===== src/rtl/cpu_pkg.sv =====
// Shared CPU-side types and constants for the program-counter stage.
package cpu_pkg;

    localparam int PC_W        = 32;
    localparam int INSTR_ALIGN = 2;

    typedef enum logic [1:0] {
        ST_RUN    = 2'd0,
        ST_HALTED = 2'd1,
        ST_ERROR  = 2'd2
    } seqState_t;

    // A register jump target must land on a word boundary.
    function automatic logic isWordAligned(input logic [PC_W-1:0] addr);
        return addr[INSTR_ALIGN-1:0] == '0;
    endfunction

endpackage


===== src/rtl/pc_target_mux.sv =====
// Combinational next-PC select for a retiring, non-trapping, non-halting instruction.
module pc_target_mux
    import cpu_pkg::*;
(
    input  logic [PC_W-1:0] pcPlus4,
    input  logic [PC_W-1:0] shiftedOffset,
    input  logic            branch,
    input  logic            branchNe,
    input  logic            zero,
    input  logic            jump,
    input  logic [25:0]     jumpIndex,
    input  logic            jumpReg,
    input  logic [PC_W-1:0] regTarget,
    output logic [PC_W-1:0] nextPc
);

    logic branchTaken;

    // BNE inverts the sense of the zero flag.
    assign branchTaken = branch && (zero ^ branchNe);

    always_comb begin
        nextPc = pcPlus4;
        if (jumpReg)
            nextPc = regTarget;
        else if (jump)
            nextPc = {pcPlus4[31:28], jumpIndex, 2'b00};
        else if (branchTaken)
            nextPc = pcPlus4 + shiftedOffset;
    end

endmodule


===== src/rtl/pc_sequencer.sv =====
// Program counter with fetch handshake, stall, halt, misaligned-JR trap and retire counter.
module pc_sequencer
    import cpu_pkg::*;
#(
    parameter logic [PC_W-1:0] RESET_PC = 32'h0000_0000,
    parameter int              CNT_W    = 32
) (
    input  logic             CLK,
    input  logic             RST_n,
    input  logic [PC_W-1:0]  ShiftedOffset,
    input  logic             Branch,
    input  logic             BranchNe,
    input  logic             Zero,
    input  logic             Jump,
    input  logic [25:0]      JumpIndex,
    input  logic             JumpReg,
    input  logic [PC_W-1:0]  RegTarget,
    input  logic             Stall,
    input  logic             Halt,
    input  logic             FetchReady,
    output logic [PC_W-1:0]  PC,
    output logic [PC_W-1:0]  PCPlus4,
    output logic             FetchValid,
    output logic             Halted,
    output logic             AddrError,
    output logic [PC_W-1:0]  BadAddr,
    output logic [CNT_W-1:0] InstrCount
);

    seqState_t       state, stateNext;
    logic [PC_W-1:0] targetPc, pcNext;
    logic            retire, cntInc, trap;

    assign PCPlus4 = PC + 32'd4;
    assign retire  = (state == ST_RUN) && FetchReady && !Stall;

    pc_target_mux uTargetMux (
        .pcPlus4      (PCPlus4),
        .shiftedOffset(ShiftedOffset),
        .branch       (Branch),
        .branchNe     (BranchNe),
        .zero         (Zero),
        .jump         (Jump),
        .jumpIndex    (JumpIndex),
        .jumpReg      (JumpReg),
        .regTarget    (RegTarget),
        .nextPc       (targetPc)
    );

    // Trap outranks halt, which outranks any PC redirect.
    always_comb begin
        stateNext = state;
        pcNext    = PC;
        cntInc    = 1'b0;
        trap      = 1'b0;
        if (retire) begin
            if (JumpReg && !isWordAligned(RegTarget)) begin
                stateNext = ST_ERROR;
                trap      = 1'b1;
            end else if (Halt) begin
                stateNext = ST_HALTED;
                cntInc    = 1'b1;
            end else begin
                pcNext = targetPc;
                cntInc = 1'b1;
            end
        end
    end

    always_ff @(posedge CLK or negedge RST_n) begin
        if (!RST_n) begin
            state      <= ST_RUN;
            PC         <= RESET_PC;
            InstrCount <= '0;
            BadAddr    <= '0;
        end else begin
            state <= stateNext;
            PC    <= pcNext;
            if (cntInc)
                InstrCount <= InstrCount + CNT_W'(1);
            if (trap)
                BadAddr <= RegTarget;
        end
    end

    assign FetchValid = (state == ST_RUN);
    assign Halted     = (state == ST_HALTED);
    assign AddrError  = (state == ST_ERROR);

endmodule

===== config.mk =====
export PLATFORM = asap7
export DESIGN_NAME = pc_sequencer
export DESIGN_NICKNAME = d
export VERILOG_FILES = /design/src/rtl/cpu_pkg.sv /design/src/rtl/pc_target_mux.sv /design/src/rtl/pc_sequencer.sv
export SDC_FILE = /design/constraint.sdc
export NUM_CORES = 1
export LEC_CHECK = 0
export ABC_AREA = 1
export BUFFER_PORTS_ARGS = -buffer_cell BUFx2_ASAP7_75t_R
export CORE_ASPECT_RATIO = 1.5
export CORE_MARGIN = 2
export CORE_UTILIZATION = 50
export CORNER = BC
export DETAILED_ROUTE_END_ITERATION = 10
export GPL_TIMING_DRIVEN = 0
export PLACE_DENSITY = 0.75
export SYNTH_ARGS = -nofsm -noshare
export SYNTH_HDL_FRONTEND = slang
export SYNTH_SLANG_ARGS = --single-unit

===== constraint.sdc =====
# times in ps, capacitances in fF
create_clock -name CLK -period 450 [get_ports CLK]
set_input_delay 22.5 -clock CLK [delete_from_list [all_inputs] [get_ports CLK]]
set_output_delay 22.5 -clock CLK [all_outputs]
set_load 1 [all_outputs]

==> key figures, run 1 <==
STA
  – Setup violators final: 0
  – Slew margin rel.: 76.0%
  – Max Slew Vio Count: 0
  – Peak Freq: 2590 MHz
  – Fin Setup TNS: 0 ps
  – Final Hold Viols: 0
  – RSZ-0062 raised after global routing: false
  – Tcrit/Tclk final: 85.8%
  – Min Tclk post-route: 386 ps
  – Worst Skew: 4.18 ps
  – Worst-margin pin slew: 76.7 ps
  – WHS: 3.21 ps

Floorplan
  – Height of the die: 24.6 microns
  – Row count: 75
  – Initial Utilization: 51.1%
  – Core Region: 277 sq um
  – Io pins: 231
  – Die area: 436 sq um
  – Die width: 17.7 microns

CTS
  – CTS tree: done
  – Total CTS buffers: 9
  – Deepest clock path buffer count: 2
  – Clock-pin slew on the worst setup and hold paths: 23 ps
  – Skew-Pair Late Insertion Delay: 51 ps
  – CTS Sinks: 98
  – H-tree depth: 3
  – Root Driver: BUFx4
  – Resized Gates After CTS: 0

Global routing
  – GR Util M4: 4.29%
  – M3 Use GR: 24.4%
  – Vias in the first global route: 11300
  – Largest net degree at the start of global routing: 43
  – GRT Util Overall: 10.9%
  – First-pass GRT wire length: 6020 microns
  – M2 Use GR: 20.1%
  – Total gr overflow: 0
  – Gr busiest metal: M3

Routing
  – Drt pass-1 iters: 4
  – DR vias/cell: 6.70
  – Final wirelength: 3960 microns
  – # DRC: 0
  – Via count: 11900
  – 1st-iter DRT viols: 181
  – Post-route antenna net violation count: 0
  – Per-cell routed wire length: 2.22 microns

Final layout
  – Area growth syn-to-layout: 23.5%
  – Fraction of layout instances using a drive strength above 1: 33.2%
  – Final non-filler cell total: 1782
  – Diodes inserted: 0
  – Fin area: 175 sq um
  – Nets: 1728

Critical path
  – CP Max Fanout: 6
  – Worst Path Required: 487 ps
  – WP buf/inv: 3
  – Worst Path Class, Setup: flip-flop to flip-flop
  – Top cell family by delay on the critical path: simple AND/OR/NAND/NOR gates
  – Slowest-stage cell, CP: DFFASRHQNx1
  – Crit-path cells: NOR2x2 -> NAND2x2 -> NOR2x1 -> NAND2x1 -> INVx1 -> NAND2x1 -> NAND2x1 -> XOR2x2 -> INVx1 -> NOR2x1 -> NAND2x1 -> NOR2x1 -> OAI21x1 -> NAND2x1 -> NOR2x1 -> OAI21x1 -> AOI21x1 -> OAI21x1 -> BUFx2
  – Crit. End Element: flip-flop
  – Setup crit start kind: flip-flop
  – WP data arrival: 424 ps
  – Most frequent CP cell: NAND2x1
  – Max incr delay on CP: 60 ps

Synth
  – Primary FF master, synth: DFFASRHQNx1
  – Synth top area share: 26.3%
  – Post-synthesis sequential area ratio: 26.3%
  – Post-Syn Instances: 1214
  – Top cells by area, synth: DFFASRHQNx1 26%, NOR2x1 10%, XOR2x2 8.3%
  – Yosys warns: 1
  – Distinct cells, synth: 41
  – Area of the mapped netlist: 141 sq um
  – FF+latch count, synth: 98
  – Asr flop ratio synth: 100%
  – Avg Cell Area, Syn: 0.116 sq um
  – Yosys top cell by area: DFFASRHQNx1

Place
  – Placed inst area: 167 sq um
  – GPL Wtd Cong: 0.606
  – Post-DP HPWL: 3420 microns
  – Placed instance count: 1692
  – Input/output buffers: 229

Power and ir drop
  – VDD IR max: 1.94 mV
  – Leak Pwr: 0.106 uW
  – Power after layout: 588 uW
  – Pwr dens: 3370 nW/um^2

Run
  – Max-cap violation count: 0

Outcome
  – Status: completed

Min path
  – HP Class: input port to flip-flop
## layout make-up
type,count,area (sq um)
flip-flops and latches,98,37.1
well taps,150,4.37
inverters,241,10.6
fillers,1615,102
repair buffers,305,22.7
clock inverters,3,0.233
multi-input cells,836,90.2
tie cells,98,4.29
plain buffers,38,3.28
clock buffers,13,1.63
## timing repair
action                    in CTS  in global routing
hold buffers                  73                  1
setup buffers                  0                  0
hold endpoints to repair      79                  1
## Yosys cell counts, types with 4 or more instances
cell type / number
AND2x2: 27
AND3x1: 28
AND4x1: 8
AND5x1: 5
AO21x1: 99
AOI211x1: 5
AOI21x1: 90
BUFx2: 27
BUFx3: 4
DFFASRHQNx1: 98
INVx1: 238
MAJx2: 4
NAND2x1: 133
NAND2x2: 8
NAND3x1: 14
NOR2x1: 162
NOR2x2: 9
NOR3x1: 6
OA211x2: 4
OA21x2: 30
OAI21x1: 84
OAI22x1: 10
OR2x2: 6
XNOR2x2: 15
XOR2x2: 73
## kinds of logic (layout without fill, tap and decap cells)
kind of cell,count (synthesis),after routing,share of synthesized area (%)
simple gates,414,414,28.0
compound gates,328,328,25.3
buf+inv,279,600,9.83
flops,98,98,26.3
xor+xnor,89,89,10.1
fa+ha+maj,5,5,0.516
other cells,1,98,0.0310
## cell usage in the layout (no fill, tap or decap), types with 3 or more instances in the layout
master       synthesis  final
OAI22x1             10     10
NOR2x1             162    162
DFFASRHQNx1         98     98
OA21x2              30     30
BUFx8                2      3
BUFx3                4      4
BUFx2               27    331
NAND2x1            133    133
AOI21x1             90     90
AND4x1               8      8
AND5x1               5      5
AOI22x1              3      3
OR4x1                3      3
NAND2x2              8      8
INVx1              238    238
BUFx4                2     11
MAJx2                4      4
AOI211x1             5      5
AO21x1              99     99
NOR2x2               9      9
TIEHIx1              1     98
XNOR2x2             15     15
XOR2x2              73     73
OA211x2              4      4
OAI21x1             84     84
OR2x2                6      6
NAND3x1             14     14
AND2x2              27     27
NOR3x1               6      6
AND3x1              28     28
## worst paths after layout
check | from | to | slack, ps | cells past startpoint
worst min-delay path | JumpIndex[11] | PC[13] | 3 | 4
worst max-delay path | PC[3] | PC[26] | 64 | 19
worst max register to register | PC[3] | PC[26] | 64 | 19
min in group asynchronous | RST_n | PC[28] | 6 | 4
max in group asynchronous | RST_n | BadAddr[6] | 383 | 5
worst min register to register | InstrCount[31] | InstrCount[31] | 46 | 1
## metrics by stage
| stage | setup WS, ps | util, % |
|---|---|---|
| after global placement | 82.3 | 60.2 |
| after CTS | 70.1 | 63.1 |
| after floorplan | 113 | - |
| final | 63.7 | 63.1 |
| after detailed placement | 80.6 | 60.5 |
| after global routing | 51.8 | 63.1 |
## registers in the layout, indices dropped and copies added, names as in the netlist
name        flops
BadAddr        32
state           2
PC             32
InstrCount     32
## power by group
| part | switching [uW] | total, uW | internal, uW |
|---|---|---|---|
| combinational | 106 | 180 | 74.0 |
| sequential | 0 | 200 | 200 |
| clock | 114 | 208 | 94.4 |
| total | 220 | 588 | 368 |
## worst reg2reg max path: stages (launching register included)
cell         delay [ps]
DFFASRHQNx1          60
NOR2x2               24
NAND2x2              27
NOR2x1               19
NAND2x1              25
INVx1                18
NAND2x1              12
NAND2x1              13
XOR2x2               33
INVx1                14
NOR2x1               16
NAND2x1              16
NOR2x1               13
OAI21x1              15
NAND2x1              13
NOR2x1                9
OAI21x1              12
AOI21x1               9
OAI21x1              10
BUFx2                14
## routing by layer
metal | wire length, microns | part of all wire [%]
M7 | 0 | 0
M6 | 0 | 0
M2 | 1190 | 30
M3 | 2070 | 52
M5 | 201 | 5.1
M4 | 498 | 13
(Power assumes the default switching activity.)
==> run 2: changes to the inputs <==
--- a/config.mk
+++ b/config.mk
@@ -13,2 +13,3 @@
 export CORNER = BC
+export CTS_CLUSTER_DIAMETER = 40
 export DETAILED_ROUTE_END_ITERATION = 10
==> constraint.sdc (replaced) <==
# times in ps, capacitances in fF
create_clock -name CLK -period 450 [get_ports CLK]
set_input_delay 67.5 -clock CLK [delete_from_list [all_inputs] [get_ports CLK]]
set_output_delay 67.5 -clock CLK [all_outputs]
set_load 1 [all_outputs]
==> run 2 against run 1 <==
Compared with the run above: clock skew shrank 0.48 ps; setup slack better by 4.2 ps; register-to-register slack better by 10 ps; sequential power barely moved; first-iteration DRC count is 6.1% higher; cell count decreased by 4.2%; worst hold slack improved by 20 ps; count of clock-buffer cells in the layout did not move; flip-flop and latch count unchanged; utilization decreased by 1.9 points; critical path type is now flip-flop to output pin; largest cell class unchanged; highest routed layer unchanged.
==> key figures, run 2 (synthesis results as in run 1) <==
Min path
  – HP Class: input port to async pin (was input port to flip-flop)

Critical path
  – CP Max Fanout: 7 (was 6)
  – Worst Path Required: 383 ps (was 487 ps)
  – Slowest-stage cell, CP: DFFASRHQNx1 (unchanged)
  – WP data arrival: 315 ps (was 424 ps)
  – Worst Path Class, Setup: flip-flop to output pin (was flip-flop to flip-flop)
  – Max incr delay on CP: 60 ps (about the same)
  – Crit. End Element: output pin (was flip-flop)
  – Most frequent CP cell: NOR2x1 (was NAND2x1)
  – Crit-path cells: NOR2x2 -> NAND3x1 -> NOR2x1 -> NAND3x2 -> NOR2x1 -> NAND2x1 -> XOR2x2 -> INVx1 -> BUFx2 (was NOR2x2 -> NAND2x2 -> NOR2x1 -> NAND2x1 -> INVx1 -> NAND2x1 -> NAND2x1 -> XOR2x2 -> INVx1 -> NOR2x1 -> NAND2x1 -> NOR2x1 -> OAI21x1 -> NAND2x1 -> NOR2x1 -> OAI21x1 -> AOI21x1 -> OAI21x1 -> BUFx2)
  – Setup crit start kind: flip-flop (unchanged)

STA
  – RSZ-0062 raised after global routing: false (unchanged)
  – Slew margin rel.: 76.5% (was 76.0%)
  – Worst setup margin: 68.0 ps (was 63.7 ps)
  – Max Slew Vio Count: 0 (unchanged)
  – Min Tclk post-route: 382 ps (was 386 ps)
  – Fin Setup TNS: 0 ps (unchanged)
  – Final Hold Viols: 0 (unchanged)
  – Worst Skew: 3.71 ps (was 4.18 ps)
  – Worst-margin pin slew: 75.2 ps (was 76.7 ps)
  – Tcrit/Tclk final: 84.9% (was 85.8%)
  – Setup violators final: 0 (unchanged)
  – Peak Freq: 2620 MHz (was 2590 MHz)

Routing
  – # DRC: 0 (unchanged)
  – 1st-iter DRT viols: 192 (was 181)
  – Per-cell routed wire length: 2.28 microns (was 2.22 microns)
  – Post-route antenna net violation count: 0 (unchanged)
  – Final wirelength: 3900 microns (was 3960 microns)
  – DR vias/cell: 6.70 (about the same)
  – Via count: 11400 (was 11900)
  – Drt pass-1 iters: 4 (unchanged)

CTS
  – CTS Sinks: 98 (unchanged)
  – Skew-Pair Late Insertion Delay: 51 ps (about the same)
  – CTS tree: done (unchanged)
  – Deepest clock path buffer count: 2 (unchanged)
  – Root Driver: BUFx4 (unchanged)
  – Setup Buffers After CTS: 0 (unchanged)
  – CTS Hold Bufs: 0 (was 73)
  – Clock-pin slew on the worst setup and hold paths: 23 ps (about the same)
  – H-tree depth: 3 (unchanged)
  – Resized Gates After CTS: 0 (unchanged)
  – Total CTS buffers: 9 (unchanged)

Power and ir drop
  – Combinational share of power: 29.1% (was 30.6%)
  – VDD IR max: 1.93 mV (was 1.94 mV)
  – Reg power frac: 34.8% (was 34.0%)
  – Clk pwr share: 36.2% (was 35.4%)
  – Int Power: 360 uW (was 368 uW)
  – Power after layout: 576 uW (was 588 uW)
  – Switching share of power: 37.5% (was 37.3%)
  – Pwr dens: 3400 nW/um^2 (was 3370 nW/um^2)
  – NetSw: 216 uW (was 220 uW)
  – Leak Pwr: 0.102 uW (was 0.106 uW)

Run
  – Max-cap violation count: 0 (unchanged)

Global routing
  – Total gr overflow: 0 (unchanged)
  – GRT Util Overall: 10.7% (was 10.9%)
  – Vias in the first global route: 10800 (was 11300)
  – First-pass GRT wire length: 5870 microns (was 6020 microns)
  – Largest net degree at the start of global routing: 43 (unchanged)

Final layout
  – Fin area: 169 sq um (was 175 sq um)
  – Final Util: 61.1% (was 63.1%)
  – Nets: 1654 (was 1728)
  – Most frequent cells in the layout: 257 x BUFx2, 238 x INVx1, 162 x NOR2x1 (was 331 x BUFx2, 238 x INVx1, 162 x NOR2x1)
  – Fillers: 1672 (was 1615)
  – Commonest non-fill, non-tap cell in the layout: BUFx2 (unchanged)
  – Diodes inserted: 0 (unchanged)
  – Fraction of layout instances using a drive strength above 1: 30.0% (was 33.2%)
  – Area growth syn-to-layout: 19.7% (was 23.5%)
  – Largest registers: BadAddr (32), InstrCount (32), PC (32) (unchanged)

Floorplan
  – Die area: 436 sq um (unchanged)
  – Initial Utilization: 51.1% (unchanged)
  – Die width: 17.7 microns (unchanged)
  – Io pins: 231 (unchanged)
  – Core Region: 277 sq um (unchanged)
  – Row count: 75 (unchanged)
  – Height of the die: 24.6 microns (unchanged)

Outcome
  – Status: completed (unchanged)

Place
  – GPL Wtd Cong: 0.606 (unchanged)
  – Pre-CTS WS: 80.6 ps (unchanged)
  – Input/output buffers: 229 (unchanged)
  – Placed inst area: 167 sq um (unchanged)
  – Post-DP HPWL: 3420 microns (unchanged)
==> run 2: power groups by stage <==
stage | Clock, uW | Sequential, uW | Combinational, uW
floorplan | 0 | 207 | 118
global placement | 0 | 207 | 163
detailed placement | 0 | 207 | 166
CTS | 210 | 200 | 167
global route | 219 | 200 | 174
finish | 208 | 200 | 167
==> run 2: per-layer routing <==
metal	track usage [%]	vias up	wire length, microns
M7	0	-	0
M6	0	0	0
M5	4.27	0	233
M4	4.85	165	477
M3	23.4	693	1990
M2	19.4	6186	1190
M1	-	4392	-
==> run 2: final timing paths <==
path	startpoint	to	slack, ps	cells after the start
hold / removal	RST_n	PC[30]	23	1
hold reg to reg	InstrCount[31]	InstrCount[31]	46	1
max in group asynchronous	RST_n	BadAddr[6]	332	3
setup reg to reg	PC[3]	PC[30]	74	17
setup / recovery	PC[3]	PCPlus4[31]	68	9
min in group CLK	Halt	state[0]	30	2
==> run 2: critical path: cells and delay by family (launching register included) <==
kind	cells	cell delay, ps
and+or+nand+nor	6	144
DFF	1	60
xor gates and xnor gates	1	30
buffers and inverters	2	23
==> run 2: area by class of cell <==
cell class	instances	area, sq um	area share (%)
Multi-Input combinational cell	836	90.2	53.3
Sequential cell	98	37.1	22.0
Timing Repair Buffer	231	17.3	10.3
Inverter	241	10.6	6.28
Tap cell	150	4.37	2.59
Tie cell	98	4.29	2.53
Buffer	38	3.28	1.94
Clock buffer	13	1.63	0.966
Clock inverter	3	0.233	0.138
==> run 2: through the flow <==
step           cells  hold WS [ps]
6_report        1708          23.4
5_1_grt         1708          20.3
4_1_cts         1708          21.9
3_5_place_dp    1692          44.6
3_3_place_gp    1690          43.9
2_1_floorplan   1311          40.9
==> run 3: changes to the inputs <==
Settings changed: ABC_AREA 1 to 0, PLACE_DENSITY 0.75 to 0.78.
Clock period 450 ps to 350 ps, I/O delays scaled along.
==> run 3 against run 2 <==
Compared with the run above: the run now ends with setup timing unresolved; die area is 5.9% lower; setup slack worse by 110 ps; wire length is 5.0% higher; synthesized area is 7.3% lower; worst hold slack worse by 9.7 ps; register-to-register slack worse by 110 ps; combinational power is 110% higher; via count is 1.9% higher; cell area is 0.39% lower; flip-flop and latch count stayed put; non-clock buffer count is 92 higher; critical path type is now flip-flop to flip-flop; largest power group is now combinational cells; highest routed layer unchanged.
==> key figures, run 3 <==
Synth
  – Distinct cells, synth: 40 (was 41)
  – Top cells by area, synth: DFFASRHQNx1 28%, XNOR2x2 12%, AO21x1 6.8% (was DFFASRHQNx1 26%, NOR2x1 10%, XOR2x2 8.3%)
  – Post-synthesis sequential area ratio: 28.4% (was 26.3%)
  – Primary FF master, synth: DFFASRHQNx1 (unchanged)
  – Area of the mapped netlist: 131 sq um (was 141 sq um)
  – Commonest cells post-synth: 132 x INVx1, 102 x AO21x1, 98 x DFFASRHQNx1, 96 x XNOR2x2 (was 238 x INVx1, 162 x NOR2x1, 133 x NAND2x1, 99 x AO21x1, 98 x DFFASRHQNx1)
  – Asr flop ratio synth: 100% (unchanged)
  – Yosys top cell by area: DFFASRHQNx1 (unchanged)
  – FF+latch count, synth: 98 (unchanged)
  – Yosys warns: 1 (unchanged)
  – Avg Cell Area, Syn: 0.128 sq um (was 0.116 sq um)
  – Most frequent cell after synthesis: INVx1 (unchanged)
  – Synth top area share: 28.4% (was 26.3%)
  – Post-Syn Instances: 1027 (was 1214)

CTS
  – Clock-pin slew on the worst setup and hold paths: 25 ps (was 23 ps)
  – Deepest clock path buffer count: 2 (unchanged)
  – Root Driver: BUFx4 (unchanged)
  – H-tree depth: 3 (unchanged)
  – CTS Sinks: 98 (unchanged)
  – Skew-Pair Late Insertion Delay: 51 ps (about the same)
  – Total CTS buffers: 9 (unchanged)
  – CTS tree: done (unchanged)

Final layout
  – Final non-filler cell total: 1589 (was 1708)
  – Most frequent cells in the layout: 256 x BUFx2, 130 x INVx1, 98 x DFFASRHQNx1, 98 x TIEHIx1, 98 x AO21x1 (was 257 x BUFx2, 238 x INVx1, 162 x NOR2x1)
  – Final Util: 66.0% (was 61.1%)
  – Nets: 1542 (was 1654)
  – Fillers: 1415 (was 1672)
  – Largest registers: BadAddr (32), InstrCount (32), PC (32) (unchanged)
  – Area growth syn-to-layout: 28.6% (was 19.7%)
  – Fraction of layout instances using a drive strength above 1: 49.0% (was 30.0%)
  – Commonest non-fill, non-tap cell in the layout: BUFx2 (unchanged)
  – Diodes inserted: 0 (unchanged)

Routing
  – DR vias/cell: 7.34 (was 6.70)
  – Drt pass-1 iters: 4 (unchanged)
  – Final wirelength: 4090 microns (was 3900 microns)
  – Via count: 11700 (was 11400)
  – Post-route antenna net violation count: 0 (unchanged)
  – 1st-iter DRT viols: 217 (was 192)
  – # DRC: 0 (unchanged)
  – Per-cell routed wire length: 2.58 microns (was 2.28 microns)

Critical path
  – CP Max Fanout: 4 (was 7)
  – Worst Path Class, Setup: flip-flop to flip-flop (was flip-flop to output pin)
  – Setup crit start kind: flip-flop (unchanged)
  – Crit. End Element: flip-flop (was output pin)
  – Worst Path Required: 387 ps (was 383 ps)
  – WP data arrival: 426 ps (was 315 ps)

Power and ir drop
  – Pwr dens: 5500 nW/um^2 (was 3400 nW/um^2)
  – Leak Pwr: 0.117 uW (was 0.102 uW)
  – VDD IR max: 2.73 mV (was 1.93 mV)
  – Power after layout: 927 uW (was 576 uW)

Global routing
  – Gr busiest metal: M3 (unchanged)
  – GR Util M4: 4.21% (was 4.85%)
  – Largest net degree at the start of global routing: 37 (was 43)
  – M2 Use GR: 22.0% (was 19.4%)
  – M3 Use GR: 26.5% (was 23.4%)
  – GRT Util Overall: 11.6% (was 10.7%)
  – Total gr overflow: 0 (unchanged)
  – First-pass GRT wire length: 6010 microns (was 5870 microns)
  – Vias in the first global route: 10700 (was 10800)

STA
  – Slew margin rel.: 68.0% (was 76.5%)
  – Tcrit/Tclk final: 111%
  – Worst setup margin: -38.7 ps (was 68.0 ps)
  – RSZ-0062 raised after global routing: true (was false)
  – Min Tclk post-route: 389 ps
  – Max Slew Vio Count: 0 (unchanged)
  – Final Hold Viols: 0 (unchanged)
  – Peak Freq: 2570 MHz
  – Worst-margin pin slew: 102 ps (was 75.2 ps)
  – Setup violators final: 29 (was 0)
  – WHS: 13.8 ps (was 23.4 ps)
  – Worst Skew: 5.20 ps (was 3.71 ps)

Place
  – Pre-CTS WS: -139 ps (was 80.6 ps)
  – Post-DP HPWL: 3260 microns (was 3420 microns)
  – Placed instance count: 1493 (was 1692)
  – GPL Wtd Cong: 0.614 (was 0.606)
  – Input/output buffers: 223 (was 229)

Floorplan
  – Initial Utilization: 51.3% (was 51.1%)
  – Die width: 17.2 microns (was 17.7 microns)
  – Die area: 410 sq um (was 436 sq um)
  – Core Region: 255 sq um (was 277 sq um)
  – Row count: 72 (was 75)
  – Height of the die: 23.8 microns (was 24.6 microns)
  – Io pins: 231 (unchanged)

Run
  – Max-cap violation count: 0 (unchanged)

Outcome
  – Status: finished with violations (was completed)
  – Violated checks: setup timing

Min path
  – HP Class: input port to async pin (unchanged)
==> run 3: cell types whose count changed after synthesis, moves of 50 or more <==
cell	change
AOI21x1	-73
NOR2x1	-110
OR3x1	+50
XOR2x2	-50
NAND2x1	-80
INVx1	-106
XNOR2x2	+81
OAI21x1	-56
==> run 3: critical path, cell delays in order (launching register included) <==
cell and delay (ps):
DFFASRHQNx1 48, INVx1 10, OR5x1 37, OR4x2 34
OR5x1 38, OR3x1 27, OR2x2 20, OR5x1 29
OR4x1 31, OR5x1 31, OR3x2 30, OR3x1 27
XNOR2x1 10
==> run 3: path summary, 6_finish.rpt <==
path | from | cells past startpoint | slack, ps | end
min | RST_n | 1 | 14 | InstrCount[11]
max | state[0] | 12 | -39 | InstrCount[31]
min in group CLK | RegTarget[3] | 2 | 14 | BadAddr[3]
min reg2reg | InstrCount[31] | 2 | 42 | InstrCount[31]
max reg2reg | state[0] | 12 | -39 | InstrCount[31]
max in group asynchronous | RST_n | 3 | 244 | BadAddr[12]
==> run 3: layer usage <==
layer  routed length, microns  vias to the layer above
M2                       1250                     6358
M5                        174                        0
M7                          0                        -
M6                          0                        0
M4                        506                      167
M3                       2170                      891
M1                          -                     4241
==> run 3: repair_timing <==
item | in CTS | in global routing
cloned | 1 | 1
setup buffers | 61 | 25
pin swaps | 76 | 57
resized for setup | 55 | 9
endpoints found under the setup margin | 39 | 36
hold buffers | 0 | 0
endpoints found under the hold margin | 0 | 0
==> run 3: kinds of logic after synthesis <==
| family | after synthesis | synth area share, % |
|---|---|---|
| and+or+nand+nor | 318 | 22.3 |
| AOI/OAI and AO/OA | 279 | 24.6 |
| buffers and inverters | 187 | 7.54 |
| xor gates and xnor gates | 120 | 14.7 |
| DFF | 98 | 28.4 |
| adders and majority gates | 24 | 2.46 |
| other | 1 | 0.0334 |
==> run 3: stage by stage <==
stage,TNS [ps],area [sq um]
finish,-568,168
global route,-769,168
CTS,-754,167
detailed placement,-1668,157
global placement,-1634,157
floorplan,-807,136
==> run 3: cell type report <==
class                      count  area (sq um)  share of cell area, %
timing repair buffer         310          25.4                   15.1
tap                          144          4.20                   2.49
clock buffer                  10          1.09                  0.649
tie                           98          4.29                   2.54
buffer                        51          4.67                   2.77
clock inverter                 5         0.656                  0.389
inverter                     132          5.82                   3.45
sequential                    98          37.1                   22.1
multi-input combinational    741          85.2                   50.6
==> run 3: report_power, final <==
part	internal, uW	leakage, uW	switching, uW
Sequential	323	0.0115	10.1
Combinational	183	0.104	171
Clock	84.9	0.00118	155
